[config.mk]
export PLATFORM = ihp-sg13g2
export DESIGN_NAME = regfile_write_sequencer
export DESIGN_NICKNAME = d
export VERILOG_FILES = /design/src/rtl/regfile_write_sequencer.sv
export SDC_FILE = /design/constraint.sdc
export NUM_CORES = 1
export LEC_CHECK = 0
export BUFFER_PORTS_ARGS = -buffer_cell sg13g2_buf_2
export CAP_MARGIN = 20
export CELL_PAD_IN_SITES_DETAIL_PLACEMENT = 0
export CELL_PAD_IN_SITES_GLOBAL_PLACEMENT = 1
export CORE_ASPECT_RATIO = 1.5
export CORE_MARGIN = 20
export CORE_UTILIZATION = 51
export CTS_CLUSTER_DIAMETER = 150
export DETAILED_ROUTE_END_ITERATION = 12
export PLACE_DENSITY = 0.95
export SKIP_LAST_GASP = 1
export SYNTH_ARGS = -nofsm -noshare
export SYNTH_HDL_FRONTEND = slang
export SYNTH_SLANG_ARGS = --single-unit
export TNS_END_PERCENT = 5
[constraint.sdc]
create_clock -name CLK -period 1.7 [get_ports CLK]
set_input_delay 0.085 -clock CLK [delete_from_list [all_inputs] [get_ports CLK]]
set_output_delay 0.085 -clock CLK [all_outputs]
set_load 0.005 [all_outputs]
[src/rtl/regfile_write_sequencer.sv]
// regfile_write_sequencer
//   Write-port sequencer for the ACC/ACCO/SP/RA register file. ALU results and
//   memory-load results are collected into a small in-order FIFO. At most one
//   register-file write is issued per cycle, through a registered output stage.
//
// Optional feature: define WB_BYPASS_EN to add a combinational forwarding
// lookup over the output register and all queued entries.
//
// Ports
//   CLK                     system clock, rising edge
//   rst                     asynchronous reset, active-low
//   stall                   1 = register file must not be written this cycle
//   aluValid/aluAddr/aluData ALU write request
//   aluReady                ALU request accepted on this edge if aluValid
//   memValid/memAddr/memData memory-load write request
//   memReady                load request accepted on this edge if memValid
//   write/wrAddr/wrData     registered write strobe, address and data
//   count                   entries queued (output register not included)
//   empty                   nothing queued and no write in flight
//   lkAddr/fwdHit/fwdData   forwarding lookup (WB_BYPASS_EN only)
module regfile_write_sequencer #(
  parameter int unsigned DATA_W = 16,
  parameter int unsigned ADDR_W = 2,
  parameter int unsigned DEPTH  = 4
) (
  input  logic                       CLK,
  input  logic                       rst,
  input  logic                       stall,
  input  logic                       aluValid,
  input  logic [ADDR_W-1:0]          aluAddr,
  input  logic [DATA_W-1:0]          aluData,
  output logic                       aluReady,
  input  logic                       memValid,
  input  logic [ADDR_W-1:0]          memAddr,
  input  logic [DATA_W-1:0]          memData,
  output logic                       memReady,
  output logic                       write,
  output logic [ADDR_W-1:0]          wrAddr,
  output logic [DATA_W-1:0]          wrData,
`ifdef WB_BYPASS_EN
  input  logic [ADDR_W-1:0]          lkAddr,
  output logic                       fwdHit,
  output logic [DATA_W-1:0]          fwdData,
`endif
  output logic [$clog2(DEPTH):0]     count,
  output logic                       empty
);

  localparam int unsigned PtrW = $clog2(DEPTH);
  localparam int unsigned CntW = PtrW + 1;

  typedef enum logic [1:0] {StIdle, StDrain, StHold} state_e;

  state_e            state_q, state_d;
  logic [CntW-1:0]   count_q, count_d;
  logic [PtrW-1:0]   rd_ptr_q, rd_ptr_d;
  logic [PtrW-1:0]   wr_ptr_q, wr_ptr_d;
  logic [PtrW-1:0]   mem_slot;
  logic              write_q;
  logic [ADDR_W-1:0] wr_addr_q;
  logic [DATA_W-1:0] wr_data_q;
  logic              push_alu, push_mem, pop;

  logic [ADDR_W-1:0] addr_mem [DEPTH];
  logic [DATA_W-1:0] data_mem [DEPTH];

  // Readiness looks only at the registered count; a same-cycle pop does not
  // free a slot early.
  always_comb begin
    aluReady = count_q < CntW'(DEPTH);
    memReady = aluValid ? (count_q < CntW'(DEPTH - 1)) : (count_q < CntW'(DEPTH));
    push_alu = aluValid & aluReady;
    push_mem = memValid & memReady;
    pop      = (state_q != StIdle) && !stall && (count_q != '0);
    count_d  = count_q + CntW'(push_alu) + CntW'(push_mem) - CntW'(pop);
    // ALU entry is the older one when both arrive together.
    mem_slot = wr_ptr_q + PtrW'(push_alu);
    wr_ptr_d = wr_ptr_q + PtrW'(push_alu) + PtrW'(push_mem);
    rd_ptr_d = rd_ptr_q + PtrW'(pop);
  end

  always_comb begin
    state_d = state_q;
    unique case (state_q)
      StIdle:  if (push_alu || push_mem) state_d = StDrain;
      StDrain: begin
        if (count_d == '0)  state_d = StIdle;
        else if (stall)     state_d = StHold;
      end
      StHold:  if (!stall) state_d = (count_d == '0) ? StIdle : StDrain;
      default: state_d = StIdle;
    endcase
  end

  always_ff @(posedge CLK or negedge rst) begin
    if (!rst) begin
      state_q   <= StIdle;
      count_q   <= '0;
      rd_ptr_q  <= '0;
      wr_ptr_q  <= '0;
      write_q   <= 1'b0;
      wr_addr_q <= '0;
      wr_data_q <= '0;
    end else begin
      state_q  <= state_d;
      count_q  <= count_d;
      rd_ptr_q <= rd_ptr_d;
      wr_ptr_q <= wr_ptr_d;
      write_q  <= pop;
      if (pop) begin
        wr_addr_q <= addr_mem[rd_ptr_q];
        wr_data_q <= data_mem[rd_ptr_q];
      end
    end
  end

  // Storage needs no reset: validity is tracked by the pointers and count.
  always_ff @(posedge CLK) begin
    if (push_alu) begin
      addr_mem[wr_ptr_q] <= aluAddr;
      data_mem[wr_ptr_q] <= aluData;
    end
    if (push_mem) begin
      addr_mem[mem_slot] <= memAddr;
      data_mem[mem_slot] <= memData;
    end
  end

  assign write  = write_q;
  assign wrAddr = wr_addr_q;
  assign wrData = wr_data_q;
  assign count  = count_q;
  assign empty  = (count_q == '0) && !write_q;

`ifdef WB_BYPASS_EN
  logic [PtrW-1:0] lk_idx;

  // Scan oldest to youngest so the last match wins; the output register is
  // always older than anything still queued.
  always_comb begin
    fwdHit  = 1'b0;
    fwdData = '0;
    lk_idx  = '0;
    if (write_q && (wr_addr_q == lkAddr)) begin
      fwdHit  = 1'b1;
      fwdData = wr_data_q;
    end
    for (int unsigned i = 0; i < DEPTH; i++) begin
      lk_idx = rd_ptr_q + PtrW'(i);
      if ((CntW'(i) < count_q) && (addr_mem[lk_idx] == lkAddr)) begin
        fwdHit  = 1'b1;
        fwdData = data_mem[lk_idx];
      end
    end
  end
`endif

endmodule

==> results of run 1 <==
## worst max-delay path, delay by kind of cell, from the launching register on
kind                   cells  cell delay (ns)
buffers and inverters      2             0.56
AND/OR/NAND/NOR            3             0.36
flip-flops                 1             0.24
AO/OA/AOI/OAI              2             0.26
## timing repair
item                                    CTS  global route
resized for setup                         0             2
hold buffers                             38             0
setup buffers                             0             1
endpoints found under the setup margin    0             2
hold endpoints to repair                 55             0
## per-stage QoR
stage | total power, W | instance area (sq um) | utilization [%] | instances | hold slack (ns)
finish | 0.0104 | 11700 | 65.1 | 722 | 0.0445
global route | 0.0109 | 11700 | 65.1 | 722 | 0.0261
CTS | 0.0104 | 11700 | 65.0 | 721 | 0.0330
detailed placement | 0.00818 | 10300 | 57.0 | 654 | 0.273
global placement | 0.00804 | 10300 | 57.0 | 654 | 0.266
floorplan | 0.00742 | 9960 | - | 581 | 0.179
## sequential cells by signal, indices dropped and copies added, names as in the netlist, 2 cells and up
signal / cells
wrAddr: 2
count: 3
wrData: 16
data_mem: 64
rd_ptr_q: 2
addr_mem: 8
wr_ptr_q: 2
state_q: 2
## area by class of cell
cell class	instances	share of cell area, %
tie cells	72	4.46
multi-input cells	337	31.8
inverters	28	1.32
clock inverters	12	0.557
repair buffers	156	13.7
clock buffers	17	6.39
flip-flops and latches	100	41.8
## path summary, 6_finish.rpt
kind                                   to            from  slack, ns
min in group CLK                 count[0]        aluValid       0.11
max in group asynchronous     rd_ptr_q[0]             rst       1.32
hold reg to reg            data_mem[2][1]  data_mem[2][1]       0.28
setup / recovery           data_mem[1][9]        count[0]       0.15
setup reg to reg           data_mem[1][9]        count[0]       0.15
hold / removal                 state_q[0]             rst       0.04
## power breakdown
group          internal [W]  switching (W)
registers           0.00473       0.000465
clock network       0.00143       0.000718
logic               0.00159        0.00149
total               0.00775        0.00267
## cell families after synthesis
kind of cell / synth area share, %
AND/OR/NAND/NOR: 14.7
AO/OA/AOI/OAI: 12.9
flip-flops: 51.9
other: 0.0769
multiplexers: 10.9
buffers and inverters: 8.53
XOR/XNOR: 0.922
## layer usage
metal	vias up	routed length, microns	GRT usage (%)	share of wire [%]
Metal1	2223	-	-	-
Metal2	2071	11000	24.4	55
Metal3	217	7720	12.3	38
Metal4	2	1370	0.524	6.8
Metal5	-	10	0	0.050
## cells in the final DEF (no fill, tap or decap), types with 11 or more instances in the layout
master | synthesis | layout
a21oi_1 | 23 | 23
a22oi_1 | 71 | 71
buf_1 | 7 | 49
buf_16 | 3 | 16
buf_2 | 12 | 69
dfrbpq_1 | 100 | 100
dlygate4sd3_1 | 0 | 38
inv_1 | 27 | 39
mux2_1 | 19 | 19
mux4_1 | 18 | 18
nand2_1 | 125 | 125
nor2_1 | 13 | 13
nor2b_1 | 11 | 11
o21ai_1 | 11 | 11
tiehi | 1 | 72
==> flow_metrics.py, run 1 <==
metrics = {
    "clocking": {
        "cts_buffers": 17,
        "cts_sinks": 100,
        "htree_levels": 4,
        "cts_tree": "done",
        "cts-root-buf": "buf_8",
        "clk_path_buf_depth": 2,
        "clkSlewWorstSetupHoldPaths_ns": 0.03,
        "clk_latency_ns": 0.30,
    },
    "sta": {
        "finalClockSkew_ns": 0.00526,
        "drv_fanout": 1,
        "final-hold-violation-count": 0,
        "rsz0062_at_grt": "false",
        "fmaxAchievable_mhz": 646,
        "setup_viol": 0,
        "fin_ws_ns": 0.151,
        "max_slew.worst_pin.slew_ns": 0.381,
        "fin_crit_sh_pct": 91.1,
        "drv_slew": 0,
        "max_slew_margin_pct": 84.8,
        "tns_ns": 0,
        "min_period_ns": 1.55,
    },
    "finish": {
        "nets": 753,
        "multi_input_area_sq_mm": 0.00373,
        "syn2layout_area_growth_pct": 24.2,
        "n_antenna_cell": 0,
        "drive_gt1_share_pct": 13.0,
        "fillers": 873,
        "ff_latch_area_sq_mm": 0.00490,
    },
    "yosys": {
        "synth_top_flop_cell": "dfrbpq_1",
        "seq_area_frac_synth_pct": 51.9,
        "synth_area_per_cell_sq_um": 18.5,
        "synth_top_area_share_pct": 51.9,
        "ys_top_cells_by_area": "dfrbpq_1 (52%), nand2_1 (9.6%), a22oi_1 (8.2%)",
        "ys_seq_elements": 100,
        "synth_warnings": 1,
        "synth_top_area_cell": "dfrbpq_1",
        "syn_inst": 510,
        "synthesis.area_sq_mm": 0.00944,
        "ys_types": 32,
        "synth_most_common_cell": "nand2_1",
        "synth_common_cells": "nand2_1 (125), dfrbpq_1 (100), a22oi_1 (71)",
    },
    "power_and_ir_drop": {
        "power_density_mw_per_mm2": 889,
        "ir_worst_vdd_v": 0.0134,
        "p_leak_nw": 478,
    },
    "grt": {
        "grt_remaining_overflow": 0,
        "grt_pass1_vias": 4446,
        "antenna_found_initial": 0,
        "grt_max_degree": 17,
        "grt.total_usage_pct": 9.00,
        "grt_pass1_wl_microns": 31100,
    },
    "critical_path": {
        "crit_fanout": 8,
        "critPathCaptureType": "flop",
        "path_class": "reg -> reg",
        "max_stage_delay_ns": 0.39,
        "critPathLaunchType": "flop",
        "arrival_ns": 1.73,
        "r2r_cells": 7,
        "crit_path_cell_trace": "and2_1 > o21ai_1 > nand3_1 > buf_2 > a22oi_1 > nand2_1 > dlygate4sd3_1",
        "slowest_stage": "dlygate4sd3_1",
        "cp.required_ns": 1.88,
    },
    "floorplan": {
        "rows": 43,
        "die-width_microns": 151,
        "core-area_sq_mm": 0.0180,
        "initial_utilization_pct": 52.4,
        "die_area_sq_mm": 0.0312,
        "nWellTaps": 0,
        "io_pins": 66,
        "die_h_microns": 207,
    },
    "place": {
        "dp_hpwl_microns": 15100,
        "gp_congestion": 0.509,
        "port_buffers": 65,
        "place_ws_ns": 0.271,
    },
    "outcome": {
        "status": "finished with violations",
        "failed_checks": "fanout limit",
    },
    "route": {
        "avgViaCountPerCell": 6.25,
        "ant_nets": 0,
        "wl_per_cell_microns": 27.9,
        "drt_first_pass_iters": 5,
        "dr.first_iter.drc_count": 359,
        "drt_drc_violations_left": 0,
        "routed_wirelength_microns": 20100,
        "via_count": 4513,
    },
    "worst_hold_path": {
        "hold_class": "in -> async",
    },
    "flow_run": {
        "maxCapViolCount": 0,
    },
}
No activity file was read; power rests on OpenSTA's default activity.
==> inputs of run 2 (changes only) <==
CORE_UTILIZATION = 40   (was 51)
PLACE_DENSITY = 0.82   (was 0.95)
==> flow_metrics.py, run 2 (synthesized netlist as in run 1, its figures left out) <==
metrics = {
    "outcome": {
        "status": "finished with violations",
        "failed_checks": "fanout limit",
    },
    "finish": {
        "n_antenna_cell": 0,
        "final_common_cell": "nand2_1",
        "fin_cells": 726,
        "top_register": "data_mem",
        "syn2layout_area_growth_pct": 24.6,
        "fillers": 1308,
        "mostFrequentLayoutCells": "nand2_1 (125), dfrbpq_1 (100), tiehi (72)",
        "multi_input_area_sq_mm": 0.00373,
        "largest_register_ffs": 64,
        "nets": 757,
        "drive_gt1_share_pct": 13.2,
        "ff_latch_area_sq_mm": 0.00490,
    },
    "route": {
        "drt_drc_violations_left": 0,
        "wl_per_cell_microns": 28.2,
        "wl_metal4_microns": 824,
        "ant_nets": 0,
        "route.metal3.wl_microns": 8670,
        "drt_first_pass_iters": 4,
        "avgViaCountPerCell": 6.00,
        "via_count": 4353,
        "dr.first_iter.drc_count": 260,
        "routed_wirelength_microns": 20500,
        "drt-metal2-wl_microns": 11000,
    },
    "place": {
        "placed_cells": 657,
        "dp_hpwl_microns": 15600,
        "gp_congestion": 0.498,
        "place_ws_ns": 0.281,
        "port_buffers": 65,
    },
    "clocking": {
        "cts_buffers": 17,
        "cts_tree": "done",
        "clkSlewWorstSetupHoldPaths_ns": 0.03,
        "htree_levels": 4,
        "clk_latency_ns": 0.30,
        "clk_path_buf_depth": 2,
        "cts-root-buf": "buf_8",
        "cts_sinks": 100,
    },
    "power_and_ir_drop": {
        "ir_worst_vdd_v": 0.0171,
        "p_leak_nw": 794,
        "power_density_mw_per_mm2": 885,
        "p_total_w": 0.0104,
    },
    "grt": {
        "grt_max_degree": 17,
        "grt_remaining_overflow": 0,
        "grt.total_usage_pct": 7.51,
        "grt_pass1_vias": 4489,
        "grt_pass1_wl_microns": 31200,
        "antenna_found_initial": 0,
    },
    "sta": {
        "drv_slew": 0,
        "drv_fanout": 1,
        "min_period_ns": 1.59,
        "setup_viol": 0,
        "tns_ns": 0,
        "fin_crit_sh_pct": 93.3,
        "final-hold-violation-count": 0,
        "hold_slack_ns": 0.124,
        "rsz0062_at_grt": "false",
        "finalClockSkew_ns": 0.00542,
        "max_slew_margin_pct": 83.7,
        "max_slew.worst_pin.slew_ns": 0.408,
        "fmaxAchievable_mhz": 631,
        "fin_ws_ns": 0.114,
    },
    "critical_path": {
        "slowest_stage": "dlygate4sd3_1",
        "worst-path-stages": 8,
        "cp_top_family": "buffers and inverters",
        "crit_buf_inv": 3,
        "max_stage_delay_ns": 0.36,
        "critPathLaunchType": "flop",
        "r2r_cells": 8,
        "crit_fanout": 6,
        "arrival_ns": 1.77,
        "crit_path_cell_trace": "buf_1 > nand2_2 > a21oi_1 > nor3_1 > buf_2 > nand2_1 > nand2_1 > dlygate4sd3_1",
        "critPathCaptureType": "flop",
        "cp.required_ns": 1.88,
        "path_class": "reg -> reg",
        "cp_common_cell": "nand2_1",
    },
    "floorplan": {
        "die-width_microns": 165,
        "die_h_microns": 228,
        "die_area_sq_mm": 0.0378,
        "rows": 49,
        "core-area_sq_mm": 0.0232,
        "nWellTaps": 0,
        "initial_utilization_pct": 40.7,
        "io_pins": 66,
    },
    "worst_hold_path": {
        "hold_class": "in -> reg",
        "min_delay_path_depth": 3,
    },
    "flow_run": {
        "maxCapViolCount": 0,
    },
}
==> run 2: cell types whose count changed in the layout (fill, tap and decap cells not counted), sizes merged <==
cell         previous run  this run
dlygate4sd3            38        39
buf                   135       138
==> run 2: worst min-delay path: stages <==
cell,delay (ns)
buf_2,0.07
buf_1,0.13
and2_1,0.10
==> run 2: layout make-up <==
| type | count | area share [%] |
|---|---|---|
| clock buffers | 17 | 6.37 |
| tie cells | 72 | 4.44 |
| flip-flops and latches | 100 | 41.6 |
| repair buffers | 160 | 14.0 |
| inverters | 28 | 1.31 |
| multi-input cells | 337 | 31.7 |
| clock inverters | 12 | 0.555 |
==> run 2: what timing repair did <==
item / 4_1_cts / 5_1_grt
endpoints found under the setup margin: 0 / 2
gates resized for setup: 0 / 1
hold buffers: 39 / 0
setup buffers: 0 / 1
endpoints found under the hold margin: 60 / 0
==> run 2: power by group <==
group	switching (W)	internal, W
Sequential	0.000452	0.00473
Clock	0.000704	0.00143
Combinational	0.00150	0.00160
==> run 2: worst paths after layout <==
kind | start | endpoint | slack (ns)
worst max-delay path | count[1] | data_mem[1][6] | 0.11
worst min-delay path | stall | state_q[1] | 0.12
worst max register to register | count[1] | data_mem[1][6] | 0.11
worst min register to register | data_mem[2][0] | data_mem[2][0] | 0.28
max in group asynchronous | rst | wrData[5] | 0.86
min in group asynchronous | rst | wrData[13] | 0.38
==> run 2: stage by stage <==
stage	instance area, sq um	utilization, %
final	11800	50.7
after global routing	11800	50.7
after detailed placement	10300	44.4
after global placement	10300	44.4
after floorplan	9960	-
after CTS	11800	50.7
==> run 2: per-layer routing <==
layer / vias to the layer above / global-route usage (%) / part of all wire [%]
Metal1: 2227 / - / -
Metal5: - / 0 / 0
Metal3: 128 / 11.0 / 42
Metal2: 1998 / 19.7 / 54
Metal4: 0 / 0.260 / 4.0
==> inputs of run 3 (changes only) <==
SETUP_SLACK_MARGIN = 0.2   (was unset)
==> flow_metrics.py, run 3 (synthesized netlist as in run 1, its figures left out) <==
metrics = {
    "power_and_ir_drop": {
        "power_density_mw_per_mm2": 885,
        "p_leak_nw": 796,
        "ir_worst_vdd_v": 0.0160,
    },
    "grt": {
        "grt_pass1_vias": 4480,
        "grt_remaining_overflow": 0,
        "grt.total_usage_pct": 7.50,
        "grt_pass1_wl_microns": 31100,
        "grt_max_degree": 17,
        "antenna_found_initial": 0,
    },
    "finish": {
        "fin_cells": 723,
        "largest_register_ffs": 64,
        "n_antenna_cell": 0,
        "top_register": "data_mem",
        "syn2layout_area_growth_pct": 24.2,
        "nets": 754,
        "mostFrequentLayoutCells": "nand2_1 (125), dfrbpq_1 (100), tiehi (72)",
        "drive_gt1_share_pct": 13.3,
        "final_common_cell": "nand2_1",
    },
    "critical_path": {
        "critPathCaptureType": "flop",
        "arrival_ns": 1.53,
        "r2r_start": "count[1]",
        "r2r_end": "data_mem[3][12]",
        "path_class": "reg -> reg",
        "r2r_slack_ns": 0.32,
        "max_stage_delay_ns": 0.23,
        "crit_path_cell_trace": "buf_1 > nand2_2 > a21oi_1 > nand2b_1 > buf_1 > nand2_1 > a22oi_1",
        "critPathLaunchType": "flop",
        "crit_fanout": 8,
        "cp_common_cell": "buf_1",
        "slowest_stage": "dfrbpq_1",
        "r2r_cells": 7,
        "cp.required_ns": 1.85,
    },
    "sta": {
        "drv_slew": 0,
        "fin_crit_sh_pct": 81.0,
        "rsz0062_at_grt": "false",
        "max_slew.worst_pin.slew_ns": 0.306,
        "final-hold-violation-count": 0,
        "finalClockSkew_ns": 0.00467,
        "setup_viol": 0,
        "fmaxAchievable_mhz": 726,
        "tns_ns": 0,
        "max_slew_margin_pct": 87.8,
        "drv_fanout": 1,
        "min_period_ns": 1.38,
    },
    "clocking": {
        "clkSlewWorstSetupHoldPaths_ns": 0.03,
        "clk_latency_ns": 0.30,
        "cts_buffers": 17,
        "cts_sinks": 100,
        "cts-root-buf": "buf_8",
        "clk_path_buf_depth": 2,
        "htree_levels": 4,
        "cts_tree": "done",
    },
    "floorplan": {
        "die_area_sq_mm": 0.0378,
        "die_h_microns": 228,
        "initial_utilization_pct": 40.7,
        "nWellTaps": 0,
        "die-width_microns": 165,
        "rows": 49,
        "core-area_sq_mm": 0.0232,
        "io_pins": 66,
    },
    "route": {
        "ant_nets": 0,
        "avgViaCountPerCell": 6.04,
        "wl_per_cell_microns": 28.3,
        "routed_wirelength_microns": 20400,
        "drt_first_pass_iters": 4,
        "dr.first_iter.drc_count": 215,
        "drt_drc_violations_left": 0,
        "via_count": 4365,
    },
    "worst_hold_path": {
        "min_delay_path_depth": 3,
        "hold_class": "in -> reg",
        "hold_start": "stall",
        "hold_end": "state_q[1]",
    },
    "place": {
        "placed_cells": 657,
        "port_buffers": 65,
        "dp_hpwl_microns": 15600,
        "gp_congestion": 0.498,
    },
    "outcome": {
        "failed_checks": "fanout limit",
        "status": "finished with violations",
    },
    "flow_run": {
        "maxCapViolCount": 0,
    },
}
## run 3: cell type report
class	count	area [sq um]
Clock buffer	17	749
Clock inverter	12	65.3
Fill cell	1311	11500
Inverter	28	154
Multi-Input combinational cell	337	3740
Sequential cell	100	4900
Tie cell	72	523
Timing Repair Buffer	157	1600
## run 3: stage by stage
step / worst slack (ns) / power (W) / instance area (sq um) / hold WS, ns / util [%]
after CTS: 0.261 / 0.0105 / 11700 / 0.0947 / 50.5
after global placement: 0.326 / 0.00813 / 10300 / 0.268 / 44.4
after detailed placement: 0.281 / 0.00824 / 10300 / 0.275 / 44.4
after floorplan: 0.610 / 0.00742 / 9960 / 0.179 / -
after global routing: 0.225 / 0.0109 / 11700 / 0.113 / 50.5
final: 0.322 / 0.0104 / 11700 / 0.126 / 50.5
## run 3: what timing repair did
action | in CTS | in global routing
setup endpoints to repair | 0 | 3
endpoints found under the hold margin | 60 | 0
setup buffers | 0 | 0
hold buffers | 37 | 0
resized for setup | 0 | 1
## run 3: worst max-delay path, delay by kind of cell (launching register included)
kind                   cells  cell delay (ns)
flip-flops                 1             0.23
buffers and inverters      2             0.38
AND/OR/NAND/NOR            3             0.36
AO/OA/AOI/OAI              2             0.27
## run 3: per-layer routing
layer	share of wire [%]	track usage, %	routed length (microns)	vias up
Metal1	-	-	-	2220
Metal2	53	19.6	10900	2007
Metal3	42	11.0	8670	138
Metal4	4.3	0.260	879	0
Metal5	0	0	0	-
## run 3: worst max-delay path by stage
stage,startpoint,endpoint,depth (start not counted)
2_1_floorplan,rd_ptr_q[0],wrAddr[0],4
3_3_place_gp,wr_ptr_q[0],data_mem[1][15],5
3_5_place_dp,wr_ptr_q[0],data_mem[1][13],5
4_1_cts,wr_ptr_q[0],data_mem[1][15],5
5_1_grt,count[1],data_mem[3][2],7
6_report,count[1],data_mem[3][12],7
## run 3: report_power, final
group | internal [W] | switching (W)
logic | 0.00157 | 0.00150
registers | 0.00473 | 0.000450
clock network | 0.00143 | 0.000699
